<file path="src/rtl/imem_loader.sv">
// imem_loader
//   Boot-time program loader for the instruction memory. Receives a byte
//   stream made of a 16-bit big-endian word count N followed by N big-endian
//   32-bit instruction words, writes them to instruction memory starting at
//   word address 0, and keeps the CPU in reset until the load is finished.
//
// Ports
//   clk       in   system clock, rising edge
//   rst       in   asynchronous reset, active-high
//   start     in   one-cycle pulse, begins a load (only in IDLE or DONE)
//   in_valid  in   byte stream valid
//   in_data   in   byte stream data
//   in_ready  out  byte accepted when in_valid && in_ready
//   im_we     out  instruction-memory write strobe, one cycle per word
//   im_addr   out  word address for im_wdata
//   im_wdata  out  assembled instruction word
//   cpu_hold  out  1 = CPU must be held in reset
//   done      out  1 = load complete, CPU released
//   err       out  sticky: header word count exceeded memory depth
//   word_cnt  out  words accepted so far in the current load
module imem_loader #(
    parameter int ADDR_WIDTH = 8
) (
    input  logic                  clk,
    input  logic                  rst,
    input  logic                  start,
    input  logic                  in_valid,
    input  logic [7:0]            in_data,
    output logic                  in_ready,
    output logic                  im_we,
    output logic [ADDR_WIDTH-1:0] im_addr,
    output logic [31:0]           im_wdata,
    output logic                  cpu_hold,
    output logic                  done,
    output logic                  err,
    output logic [15:0]           word_cnt
);

    // Memory depth held in 17 bits so that a depth of 2**16 still compares
    // correctly against 16-bit counts.
    localparam logic [16:0] DEPTH = 17'(2 ** ADDR_WIDTH);

    typedef enum logic [2:0] {
        S_IDLE,
        S_LEN_HI,
        S_LEN_LO,
        S_DATA,
        S_WRITE,
        S_DONE
    } state_t;

    state_t      state_reg, state_next;
    logic [15:0] n_reg, n_next;
    logic [1:0]  byte_idx_reg, byte_idx_next;
    logic [31:0] wdata_reg, wdata_next;
    logic [15:0] word_cnt_reg, word_cnt_next;
    logic        err_reg, err_next;

    logic        accept;
    logic [15:0] len_full;

    always_ff @(posedge clk or posedge rst) begin
        if (rst) begin
            state_reg    <= S_IDLE;
            n_reg        <= '0;
            byte_idx_reg <= '0;
            wdata_reg    <= '0;
            word_cnt_reg <= '0;
            err_reg      <= 1'b0;
        end else begin
            state_reg    <= state_next;
            n_reg        <= n_next;
            byte_idx_reg <= byte_idx_next;
            wdata_reg    <= wdata_next;
            word_cnt_reg <= word_cnt_next;
            err_reg      <= err_next;
        end
    end

    assign in_ready = (state_reg == S_LEN_HI) || (state_reg == S_LEN_LO) ||
                      (state_reg == S_DATA);
    assign accept   = in_valid && in_ready;

    always_comb begin
        state_next    = state_reg;
        n_next        = n_reg;
        byte_idx_next = byte_idx_reg;
        wdata_next    = wdata_reg;
        word_cnt_next = word_cnt_reg;
        err_next      = err_reg;
        len_full      = {n_reg[15:8], in_data};

        case (state_reg)
            S_IDLE, S_DONE: begin
                if (start) begin
                    state_next    = S_LEN_HI;
                    n_next        = '0;
                    byte_idx_next = '0;
                    word_cnt_next = '0;
                    err_next      = 1'b0;
                end
            end
            S_LEN_HI: begin
                if (accept) begin
                    n_next[15:8] = in_data;
                    state_next   = S_LEN_LO;
                end
            end
            S_LEN_LO: begin
                if (accept) begin
                    n_next[7:0] = in_data;
                    if ({1'b0, len_full} > DEPTH) begin
                        err_next = 1'b1;
                    end
                    state_next = (len_full == 16'd0) ? S_DONE : S_DATA;
                end
            end
            S_DATA: begin
                // Shift in MSB first: after four bytes, byte 0 sits in [31:24].
                if (accept) begin
                    wdata_next    = {wdata_reg[23:0], in_data};
                    byte_idx_next = byte_idx_reg + 2'd1;
                    if (byte_idx_reg == 2'd3) begin
                        state_next = S_WRITE;
                    end
                end
            end
            S_WRITE: begin
                word_cnt_next = word_cnt_reg + 16'd1;
                if (({1'b0, word_cnt_reg} + 17'd1) < {1'b0, n_reg}) begin
                    state_next = S_DATA;
                end else begin
                    state_next = S_DONE;
                end
            end
            default: begin
                state_next = S_IDLE;
            end
        endcase
    end

    // Words beyond the memory depth are consumed but never written, so the
    // truncated address can never alias onto already-loaded words.
    assign im_we    = (state_reg == S_WRITE) && ({1'b0, word_cnt_reg} < DEPTH);
    assign im_addr  = word_cnt_reg[ADDR_WIDTH-1:0];
    assign im_wdata = wdata_reg;
    assign cpu_hold = (state_reg != S_DONE);
    assign done     = (state_reg == S_DONE);
    assign err      = err_reg;
    assign word_cnt = word_cnt_reg;

endmodule

</file>
<file path="config.mk">
export PLATFORM = ihp-sg13g2
export DESIGN_NAME = imem_loader
export DESIGN_NICKNAME = d
export VERILOG_FILES = /design/src/rtl/imem_loader.sv
export SDC_FILE = /design/constraint.sdc
export NUM_CORES = 1
export LEC_CHECK = 0
export CORE_ASPECT_RATIO = 1.5
export CORE_MARGIN = 20
export CORE_UTILIZATION = 45
export CTS_CLUSTER_DIAMETER = 80
export CTS_CLUSTER_SIZE = 4
export DETAILED_ROUTE_END_ITERATION = 10
export DONT_BUFFER_PORTS = 1
export GPL_ROUTABILITY_DRIVEN = 0
export PLACE_DENSITY = 0.66
export SLEW_MARGIN = 15
export SYNTH_ARGS = -nofsm -noshare
export SYNTH_HDL_FRONTEND = slang
export SYNTH_SLANG_ARGS = --single-unit
</file>
<file path="constraint.sdc">
create_clock -name clk -period 1.85 [get_ports clk]
set_input_delay 0.2775 -clock clk [delete_from_list [all_inputs] [get_ports clk]]
set_output_delay 0.2775 -clock clk [all_outputs]
set_load 0.01 [all_outputs]
</file>
==> results of run 1 <==
## stage by stage
step | util | total power, mW | instances | hold WS [ns] | instance area [µm²]
4_1_cts | 0.5244 | 6.837 | 475 | 0.07726 | 7867
2_1_floorplan | - | 4.525 | 433 | 0.2847 | 7029
3_5_place_dp | 0.4709 | 4.974 | 448 | 0.3046 | 7063
3_3_place_gp | 0.4709 | 4.918 | 448 | 0.2991 | 7063
6_report | 0.5302 | 6.798 | 479 | 0.09021 | 7954
5_1_grt | 0.5302 | 7.133 | 479 | 0.08288 | 7954
## metal layers
layer / global-route usage / share of wire / up-vias
Metal5: 0 / 0 / -
Metal4: 0.0001708 / 0.037 / 0
Metal3: 0.09200 / 0.36 / 97
Metal2: 0.2113 / 0.60 / 1529
Metal1: - / - / 1640
## final cells by class
type	count	share of cell area
multi-input combinational	294	0.3887
clock buffer	17	0.09421
inverter	25	0.01711
sequential	70	0.4316
clock inverter	10	0.006843
timing repair buffer	63	0.06159
## timing repair
| action | in CTS | in global routing |
|---|---|---|
| setup buffers | 0 | 4 |
| setup endpoints to repair | 0 | 2 |
| resized for setup | 0 | 10 |
## cells in the mapped netlist, types with 4 or more instances
library cell	number	area (µm²)
sg13g2_nor3_1	12	108.9
sg13g2_mux2_1	39	707.6
sg13g2_nand4_1	8	87.09
sg13g2_dfrbpq_1	70	3429
sg13g2_nand2_1	35	254.0
sg13g2_xor2_1	4	58.06
sg13g2_buf_4	5	72.58
sg13g2_a21oi_1	18	163.3
sg13g2_nand2b_1	5	45.36
sg13g2_nor2b_1	10	90.72
sg13g2_buf_2	4	36.29
sg13g2_xnor2_1	5	72.58
sg13g2_nor4_1	6	65.32
sg13g2_a221oi_1	5	72.58
sg13g2_inv_1	25	136.1
sg13g2_nor2_1	30	217.7
sg13g2_nand3_1	27	244.9
sg13g2_buf_1	33	239.5
sg13g2_a22oi_1	6	65.09
sg13g2_o21ai_1	56	508.0
sg13g2_and2_1	12	108.9
## logic make-up (layout without fill, tap and decap cells)
group                  count (synthesis)  in the layout  share of synthesized area
flip-flops                            70             70                     0.4879
AO/OA/AOI/OAI                         88             88                     0.1205
AND/OR/NAND/NOR                      158            158                     0.1967
XOR/XNOR                               9              9                    0.01859
multiplexers                          39             39                     0.1007
buffers and inverters                 69            115                    0.07563
## placed cells by master, fill, tap and decap left out, types with 3 or more instances in the layout
| master | netlist | routed |
|---|---|---|
| sg13g2_buf_2 | 4 | 5 |
| sg13g2_xnor2_1 | 5 | 5 |
| sg13g2_buf_16 | 0 | 16 |
| sg13g2_a21oi_1 | 18 | 18 |
| sg13g2_nor2b_1 | 10 | 10 |
| sg13g2_nand2b_1 | 5 | 5 |
| sg13g2_and2_1 | 12 | 12 |
| sg13g2_or2_1 | 3 | 3 |
| sg13g2_dfrbpq_1 | 70 | 68 |
| sg13g2_inv_1 | 25 | 35 |
| sg13g2_mux2_1 | 39 | 39 |
| sg13g2_a221oi_1 | 5 | 5 |
| sg13g2_nor2_1 | 30 | 29 |
| sg13g2_o21ai_1 | 56 | 56 |
| sg13g2_nand2_1 | 35 | 35 |
| sg13g2_nand4_1 | 8 | 8 |
| sg13g2_nor3_1 | 12 | 11 |
| sg13g2_xor2_1 | 4 | 4 |
| sg13g2_nor4_1 | 6 | 5 |
| sg13g2_buf_1 | 33 | 56 |
| sg13g2_a21o_1 | 3 | 3 |
| sg13g2_a22oi_1 | 6 | 6 |
| sg13g2_nand3_1 | 27 | 27 |
## power by group
group          switching [mW]  internal [mW]  total, mW
clock network           0.534           1.31       1.84
logic                   0.845          0.744       1.59
registers               0.469           2.90       3.37
## path summary, 6_finish.rpt
kind	endpoint	depth (start not counted)
max reg2reg	state_reg[2]$_DFFE_PP0P_	10
min in group asynchronous	im_wdata[13]$_DFFE_PP0P_	1
min	n_reg[9]$_DFFE_PP0P_	2
max in group asynchronous	word_cnt[11]$_DFFE_PP0P_	3
max	state_reg[2]$_DFFE_PP0P_	10
min reg2reg	byte_idx_reg[1]$_DFFE_PP0P_	2
## worst max-delay path, cell delays in order (launching register included)
cell	delay, ns
sg13g2_dfrbpq_1	0.20
sg13g2_buf_2	0.12
sg13g2_and4_1	0.20
sg13g2_nand4_1	0.17
sg13g2_xor2_1	0.16
sg13g2_a22oi_1	0.11
sg13g2_nand2_1	0.08
sg13g2_a21oi_1	0.08
sg13g2_a221oi_1	0.09
sg13g2_a221oi_1	0.22
sg13g2_a21o_1	0.15
==> results list, run 1 <==
* Status: finished, violations left
* Violations in the final reports: max-fanout violations
- After synthesis, the mean cell area works out to 16.23 µm².
- Remaining antenna violation count: 0
- Hold path start: in_data[1]
- For this design the static power due to leakage is 493.0 nW.
* Average wire length per cell after detail routing: slightly below 30 µm
- Clock Skews: between 0.007 and 0.008 ns
* Buffer type at the clock tree root: sg13g2_buf_8
- Ports placed on the boundary: 73
- Hold repair after CTS inserted 0 buffers.
- Initial cell density of the core: 0.4686
* Required time at the endpoint of the critical path: roughly 2 ns
- Launching point of the worst reg2reg path: word_cnt[7]$_DFFE_PP0P_
- The initialized floorplan defines 39 standard-cell rows.
- Tapcell Cnt: 0
- After clock tree synthesis, the clock-pin slew on the worst setup and hold paths is 0.03 ns.
- Post-synthesis sequential element count: 70
* CTS H-tree depth: 4
- Critical Path Start Type: register
- CTS tree: built
- At the pin with the least slew margin, the transition time is 0.3326 ns.
- Relative slew slack: 0.8674
* Count of buffers from port buffering: 0
- Kind of end point of the critical path: register
- From synthesis to final layout, the design area changed by 13.16%.
- Total negative slack: 0 ns
- Sequential area share after synthesis: 0.4879
- Global-route wire length before repair: ~22 mm
- Detailed Route Iter0 Violations: around 160
* First-pass iteration count of the detailed router: 4
- Across the run, the number of max-cap violations was 0.
- Critical Path Source: word_cnt[7]$_DFFE_PP0P_
- The worst register-to-register path has a setup slack of 0.16 ns.
- Maximum net fanout on the critical path: 6
* Area taken by flip-flops and latches: 3433 µm²
* Placed wire-length estimate: 11.11 mm
* Maximum root-to-sink buffer count: 2
- The count of endpoints failing hold in the final timing report came to 0.
- The critical path is of the register to register type.
- The smallest clock period supported by the final layout is computed as about 1.7 ns.
- Static timing analysis puts the maximum clock frequency at 0.5914 GHz.
* Flip-flop count of the largest register after layout: 32
- Post-route DRC: 0
- For this run, the leading register cell type out of synthesis is sg13g2_dfrbpq_1.
- Number of distinct standard cells referenced by the synthesized netlist: 30
- The worst hold path belongs to the class primary input to register.
- In the detailed route, the total length drawn on Metal3 is roughly 5.1 mm.
* Worst supply voltage drop on vdd: approximately 15 mV
- Die span in x: between 100 and 150 µm
- OpenSTA, run right after detailed placement, puts the worst setup slack at 0.08596 ns.
- Max-fanout violation count: 1
- CTS buffer count: 17
- When the netlist entered floorplanning its net count stood at between 400 and 500.
* Area of the multi-input gates: slightly above 3000 µm²
* DRT Wirelength: roughly 14 mm
* Setup violation total in the final timing report: 0
- Detailed routing placed a total of between 500 and 600 µm of wire on Metal4.
* Total via count after detailed routing: between 3000 and 4000
* Core region area: about 15000 µm²
* Overall Global Routing Usage: 0.07220
- Entering global routing, the biggest net connects 17 pins.
- Ratio of cells with drive above 1 in the final layout: 0.06889
* Vias in the first global route: about 3100
* Post-synthesis instance area: ~7000 µm²
- Die Area: 27420 µm²
* Wire length on Metal2: 8.440 mm
- Clock sinks: 70
- Gate count after technology mapping: between 400 and 500
- Number of filler cells placed in the layout: roughly 800
- Setup repair after global routing missed its margin: false
* Overflow left after global routing: 0
- Antenna violations before repair: 0
- The count of pins over their slew limit was 0.
* Final Worst Setup Slack: between 0.15 and 0.2 ns
- Power Dens Cells: between 800 and 900 nW/µm²
* ANT cells: 0
- Mean number of vias per cell: between 6 and 7
- In the finished design, the share of the clock period the worst path needs comes to 0.9140.
* Synth warnings: 1
- STA puts the critical path data arrival time at 1.87 ns.
- The floorplan step set the die height to around 190 µm.
- For the worst-skew pair, the clock arrives at the later sink with an insertion delay of a little under 0.3 ns.
- Nets@finish: 483
Power figures use the tool's default switching activity.
==> inputs of run 2 (changes only) <==
- ABC_AREA: default -> 1
==> run 2 against run 1 <==
  * The run ends with max-fanout violations, negative setup slack unresolved
  * Sequential share of layout area grew 4.5 points
  * Final area shrank 9.4%
  * Area after synthesis decreased by 12%
  * First-iteration DRC count up 8.7%
  * Total power increased by 1.1%
  * Clock power hardly changed
  * Clock skew rose by 0.0030 ns
  * Worst hold slack lost 0.00082 ns
  * Critical endpoint is now state_reg[1]$_DFFE_PP0P_
  * Largest power group unchanged
==> results list, run 2 <==
* Area added between synthesis and finish: 16.59%
* Final Worst Setup Slack: -0.03763 ns
- The later pin in the worst-skew pair is clocked with a latency of 0.29 ns.
- Setup repair after global routing could not meet its margin everywhere.
- The final reports fail on max-fanout violations, negative setup slack.
- Global routing finished with a remaining overflow of 0.
- Relative slew slack: 0.8656
* Post-route minimum period: about 1.9 ns
- Post-route DRC: 0
- Max-fanout violation count: 1
- Worst supply voltage drop on vdd: 10.60 mV
- Initial cell density of the core: 0.4626
* Part of the total power dissipated in the clock network: 0.268
- Slowest cell on crit path: sg13g2_dfrbpq_2
- Summed over all instances, the cell type with the most area after synthesis is sg13g2_dfrbpq_1.
- Pin count of the biggest net entering global routing: 17
* Hold WC Path Type: primary input to register
- For the worst setup path, the data required time is about 2 ns.
- Max stage delay on crit path: about 0.19 ns
- The flow ran to the end, but the final reports show violations.
- For the pin with the worst max-slew slack, the measured transition is around 0.34 ns.
* Internal Dissipation: between 4 and 5 mW
- The tree is rooted in a sg13g2_buf_8.
- First-pass iteration count of the detailed router: 4
* DRT Wirelength: 12.39 mm
* Sw Ratio: 0.2896
* Clock sinks: 70
* Total power: just under 7 mW
* Leakage: ~430 nW
- Gate count after technology mapping: between 300 and 400
- The first global-routing pass estimated between 15 and 20 mm of wire.
- CTS built an H-tree with a depth of 4.
* Synth warnings: 1
- In this run the count of I/O pins placed on the die edge is between 70 and 80.
- Worst Hold Slack: 0.08939 ns
* Tapcell Cnt: 0
- Synthesis produced a netlist with a net count of approximately 400.
- Final clock period utilization by the worst path: 1.020
- After floorplanning, the core was sized to cover about 13000 µm².
- Total negative slack: -0.03763 ns
- Remaining antenna violation count: 0
- Of the post-synthesis cell area, the dominant cell type holds 0.5549.
- The share of total power dissipated in sequential elements is 0.499.
* Antenna violations before repair: 0
- Most common cell after layout, fill and taps aside: sg13g2_dfrbpq_1
- Kind of end point of the critical path: register
- In this run the horizontal extent of the chip is about 140 µm.
- Achievable clock frequency: approximately 0.53 GHz
- A synthesized cell averages roughly 16 µm².
- The finished cells cover 7205 µm².
- Top flip-flop cell by instance count after synthesis: sg13g2_dfrbpq_1
* Combinational Power Share: 0.232
- In this run the power density over the cells is roughly 950 nW/µm².
* Sequential area share after synthesis: 0.5549
- Hold repair after CTS inserted 0 buffers.
* Final core utilization: 0.5393
- Clock-pin slew was measured on the worst setup and hold paths at around 0.030 ns.
* Die outline height: approximately 180 µm
- In this run the tool buffered the top-level ports with 0 buffer cells.
- Flip-flop count of the largest register after layout: 32
* Max-cap violations: 0
* Post-synthesis instance area: 6180 µm²
* CTS tree: built
* Net switching power: about 2.0 mW
* CTS buffer count: 17
* Max-slew violation count: 0
* Clock Skews: ~0.01 ns
- sg13g2_dfrbpq_1 is the most common cell in the netlist.
- The detailed router finished its first iteration with between 150 and 200 violations.
- STA classifies the critical path startpoint as a register.
* Average wire length per cell after detail routing: about 28 µm
* Mean number of vias per cell: 6.207
- Vias in the first global route: around 2700
- Maximum net fanout on the critical path: 3
- Maximum root-to-sink buffer count: 2
- Critical path start-end classification: register to register
- Once placement finished, the instance area stood at approximately 6300 µm².
- Counting instances in the post-synthesis netlist gives the leading cell types as 70 x sg13g2_dfrbpq_1, 67 x sg13g2_nand2_1, 48 x sg13g2_inv_1.
* ANT cells: 0
- STA puts the critical path data arrival time at around 2.0 ns.
* Leading post-synthesis cells by cell area: sg13g2_dfrbpq_1 55%, sg13g2_nand2_1 7.9%, sg13g2_o21ai_1 6.3%
- Setup violations remaining at the end of the flow were counted as 1.
- After legalization and detailed placement, the total HPWL measured about 9.5 mm.
- The count of endpoints failing hold in the final timing report came to 0.
- Die Area: approximately 25000 µm²
- After synthesis, the netlist uses 24 different library cells.
- The cell that appears most often on the critical path is sg13g2_nand3_1.
- Counting flops and latches in the post-synthesis netlist gives 70.
- In the layout the commonest cells are 69 x sg13g2_dfrbpq_1, 67 x sg13g2_nand2_1, 57 x sg13g2_inv_1.
- Number of core rows: 37
- Nets@finish: 449
* Total via count after detailed routing: roughly 2800
- Ratio of cells with drive above 1 in the final layout: 0.06742
- Overall Global Routing Usage: 0.07137
- The signal on the critical path passes through nand2_2 -> nor3_2 -> nand3_1 -> nor2_2 -> nand3_1 -> nor2_2 -> nand4_1 -> nand2b_2 -> nand2b_2 -> xnor2_1 -> a22oi_1 -> nand2_1 -> nand2_2 -> nand3_1 -> a21oi_1.
run 2: power groups by stage:
stage	Clock (mW)	Sequential [mW]	Combinational, mW
6_report	1.84	3.43	1.60
5_1_grt	1.93	3.50	1.82
4_1_cts	1.87	3.45	1.59
3_5_place_dp	0	3.46	1.56
3_3_place_gp	0	3.45	1.52
2_1_floorplan	0	3.33	1.19
run 2: stage by stage:
step                cells  worst slack, ns
floorplan             390        -0.003371
global placement      410          0.05475
detailed placement    410         -0.09090
CTS                   443          0.01051
global route          445          -0.2094
finish                445         -0.03763
run 2: final cells by class:
cell class,instances,area [µm²]
multi-input cells,255,2371
fillers,734,6154
clock inverters,10,54.43
flip-flops and latches,70,3431
repair buffers,45,335.7
inverters,48,263.1
clock buffers,17,749.3
run 2: kinds of logic (layout without fill, tap and decap cells):
family,count (synthesis),after routing,share of synthesized area
and+or+nand+nor,162,162,0.2137
DFF,70,70,0.5549
AOI/OAI and AO/OA,69,69,0.1033
buffers and inverters,65,120,0.06224
muxes,16,16,0.04698
xor gates and xnor gates,8,8,0.01879
run 2: path summary, 6_finish.rpt:
| path | from | to | slack, ns | cells past startpoint |
|---|---|---|---|---|
| max | word_cnt[1]$_DFFE_PP0P_ | state_reg[1]$_DFFE_PP0P_ | -0.04 | 15 |
| min | in_data[0] | n_reg[0]$_DFFE_PP0P_ | 0.09 | 2 |
| min reg2reg | byte_idx_reg[1]$_DFFE_PP0P_ | byte_idx_reg[1]$_DFFE_PP0P_ | 0.31 | 2 |
| min in group asynchronous | rst | n_reg[15]$_DFFE_PP0P_ | 0.28 | 1 |
| max reg2reg | word_cnt[1]$_DFFE_PP0P_ | state_reg[1]$_DFFE_PP0P_ | -0.04 | 15 |
| max in group asynchronous | rst | im_wdata[27]$_DFFE_PP0P_ | 1.05 | 3 |
run 2: repair_timing:
action                                 4_1_cts  5_1_grt
setup buffers                                6        2
endpoints found under the hold margin        0        0
pin swaps                                    3        6
setup endpoints to repair                    2        2
gates resized for setup                      0        3
run 2: worst max-delay path: cells and delay by family (launching register included):
kind	cells	cell delay [ns]
AOI/OAI and AO/OA	2	0.21
xor gates and xnor gates	1	0.13
and+or+nand+nor	12	1.21
DFF	1	0.19
run 2: metal layers:
layer   up-vias  global-route usage  wire length, µm
Metal2     1287              0.1996             7533
Metal4        0                   0              135
Metal5        -                   0                0
Metal3       40             0.09691             4721
Metal1     1435                   -                -
==> inputs of run 3 (changes only) <==
- CTS_BUF_LIST: default -> sg13g2_buf_16
==> run 3 against run 2 <==
  * The run still ends with max-fanout violations, negative setup slack unresolved
  * Utilization increased by 0.16 points
  * Total power increased by 0.51%
  * Final cell count unchanged
  * Sequential share of layout area decreased by 0.14 points
  * Die area unchanged
  * Non-clock buffer count unchanged
  * Critical path type unchanged
  * Highest routed layer unchanged
  * Largest power group unchanged
  * Count of clock-buffer cells in the layout unchanged
  * Critical endpoint unchanged
  * Combinational power about the same
==> results list, run 3 (synthesis results as in run 2) <==
* Final non-filler cell total: approximately 450
* Total negative slack: -0.04401 ns
- Hold bufs inserted after CTS: 0
- Maximum net fanout on the critical path: 3
- Internal Dissipation: slightly below 5 mW
- After detailed routing, the wire length on Metal2 is between 7 and 8 mm.
- Dividing the final minimum period by the clock period gives 1.024.
- Setup repair after global routing could not meet its margin everywhere.
* Number of core rows: 37
- Tapcell Cnt: 0
- At the worst endpoint, the required time is about 1.9 ns.
* Combinational Power Share: 0.231
- STA classifies the critical path startpoint as a register.
* Die span in x: 135.7 µm
- Total via count after detailed routing: around 2800
- After layout, the minimum clock period comes to around 1.9 ns.
- Worst-path clk slew: about 0.02 ns
- Relative slew slack: 0.8679
- Setup violations remaining at the end of the flow were counted as 1.
- CTS H-tree depth: 4
- The first global-routing pass estimated ~19 mm of wire.
- Dividing the detail-routed wire length by the instance count gives 27.83 µm.
- Worst R2R Setup Slack: -0.04 ns
- For this design the ratio of total power to cell area is between 900 and 1000 nW/µm².
- Nets@finish: 449
- The worst register-to-register path begins at word_cnt[0]$_DFFE_PP0P_.
- The number of antenna violations at the first check in global routing came to 0.
- Clock tree synthesis selected as its root buffer the cell sg13g2_buf_16.
* Placed wire-length estimate: around 9.5 mm
- Hold WC Path Type: primary input to register
- No sink is reached through more buffers than the 2 on the longest clock path.
* Detailed Route Iter0 Violations: between 100 and 150
* Sequential power share: 0.497
* Die outline height: roughly 180 µm
- Placed Area: 6332 µm²
- In the final layout, the share of cells above drive strength 1 is 0.06742.
* Most common cell after layout, fill and taps aside: sg13g2_dfrbpq_1
* Violations in the final reports: max-fanout violations, negative setup slack
- Wires add up to 12.39 mm.
- The die covers roughly 25000 µm².
- CTS tree: built
- Overflow left after global routing: 0
- The initial utilization of the core area, before any placement, comes to 0.4626.
- Final core utilization: 0.5409
* Clock Skews: 0.01158 ns
* ANT cells: 0
- Pin placement for this block handled 73 I/O pins.
- Total power: slightly below 7 mW
* Max-cap violations: 0
- Flip-flop count of the largest register after layout: 32
- Max-slew violation count: 0
* Most used cells in the layout excluding fill and tap cells: 69 x sg13g2_dfrbpq_1, 67 x sg13g2_nand2_1, 57 x sg13g2_inv_1
* Uppermost signal routing layer after detailed routing: Metal4
- Hold path start: in_data[0]
- Once layout is done, the placed cells without fillers occupy approximately 7200 µm².
* Status: finished, violations left
- Once detail routing completed, the nets flagged for antenna violations numbered 0.
- Post-route DRC: 0
* Max-fanout violation count: 1
- Net switching power: approximately 2 mW
- For this design the static power due to leakage is between 400 and 500 nW.
- Instance count after placement with tap cells included: 410
- Clock sinks: 70
- Detailed routing placed a total of roughly 140 µm of wire on Metal4.
- Crit path arrival time: roughly 2 ns
* Pin count of the biggest net entering global routing: 17
- Overall Global Routing Usage: 0.07137
* Critical Path Source: word_cnt[0]$_DFFE_PP0P_
- Final Worst Setup Slack: -0.04401 ns
- The worst setup path is captured at a register.
- First-pass iteration count of the detailed router: 4
- The number of clock buffers added by TritonCTS is 17.
- Routed wl Metal3: about 4.7 mm
- Core region area: ~13000 µm²
- Final hold viol count: 0
- Transition time of the tightest slew-check pin: between 0.3 and 0.4 ns
- Timing would allow up to 0.5280 GHz.
* Area added between synthesis and finish: 16.94%
* Worst supply voltage drop on vdd: 10.60 mV
- In this run the tool buffered the top-level ports with 0 buffer cells.
- Using the TritonRoute via totals, the vias-per-cell ratio works out to 6.196.
* Vias in the first global route: 2737
- Sw Ratio: 0.2883
- The later pin in the worst-skew pair is clocked with a latency of around 0.22 ns.
- Part of the total power dissipated in the clock network: 0.272
* Critical path start-end classification: register to register
[run 3: critical path: stages (launching register included)]
cell and delay (ns):
sg13g2_dfrbpq_1 0.18, sg13g2_nand2_2 0.07, sg13g2_nor3_2 0.12, sg13g2_nand3_1 0.14
sg13g2_nor2_2 0.08, sg13g2_nand3_1 0.11, sg13g2_nor2_2 0.09, sg13g2_nand4_1 0.14
sg13g2_nand2b_2 0.16, sg13g2_nand2b_2 0.13, sg13g2_xnor2_1 0.13, sg13g2_a22oi_1 0.11
sg13g2_nand2_1 0.07, sg13g2_nand2_2 0.04, sg13g2_nand3_1 0.07, sg13g2_a21oi_1 0.10
[run 3: per-layer routing]
metal / up-vias / GRT usage
Metal1: 1436 / -
Metal2: 1289 / 0.2026
Metal3: 32 / 0.09457
Metal4: 0 / 0
Metal5: - / 0
[run 3: through the flow]
| step | worst slack (ns) | hold WS (ns) |
|---|---|---|
| 3_3_place_gp | 0.05475 | 0.2939 |
| 5_1_grt | -0.2052 | 0.1520 |
| 4_1_cts | 0.01139 | 0.1592 |
| 3_5_place_dp | -0.09090 | 0.2983 |
| 6_report | -0.04401 | 0.1690 |
| 2_1_floorplan | -0.003371 | 0.2795 |
[run 3: power groups by stage]
stage / clock (mW) / combinational, mW / sequential (mW)
2_1_floorplan: 0 / 1.19 / 3.33
3_3_place_gp: 0 / 1.52 / 3.45
3_5_place_dp: 0 / 1.56 / 3.46
4_1_cts: 1.90 / 1.59 / 3.45
5_1_grt: 1.96 / 1.82 / 3.51
6_report: 1.88 / 1.59 / 3.43
[run 3: path summary, 6_finish.rpt]
kind / to / depth (start not counted)
max: state_reg[1]$_DFFE_PP0P_ / 15
min: n_reg[0]$_DFFE_PP0P_ / 2
max reg2reg: state_reg[1]$_DFFE_PP0P_ / 15
min reg2reg: byte_idx_reg[1]$_DFFE_PP0P_ / 2
max in group asynchronous: im_wdata[27]$_DFFE_PP0P_ / 3
min in group asynchronous: n_reg[15]$_DFFE_PP0P_ / 1
[run 3: what timing repair did]
item / CTS / global route
endpoints found under the setup margin: 2 / 2
resized for setup: 0 / 3
cloned: 0 / 0
setup buffers: 6 / 2
pin swaps: 3 / 7
[run 3: final cells by class]
cell class / count / area (µm²)
clock buffers: 17 / 771.1
clock inverters: 10 / 54.43
fillers: 729 / 6133
inverters: 48 / 263.1
multi-input cells: 255 / 2371
flip-flops and latches: 70 / 3431
repair buffers: 45 / 335.7
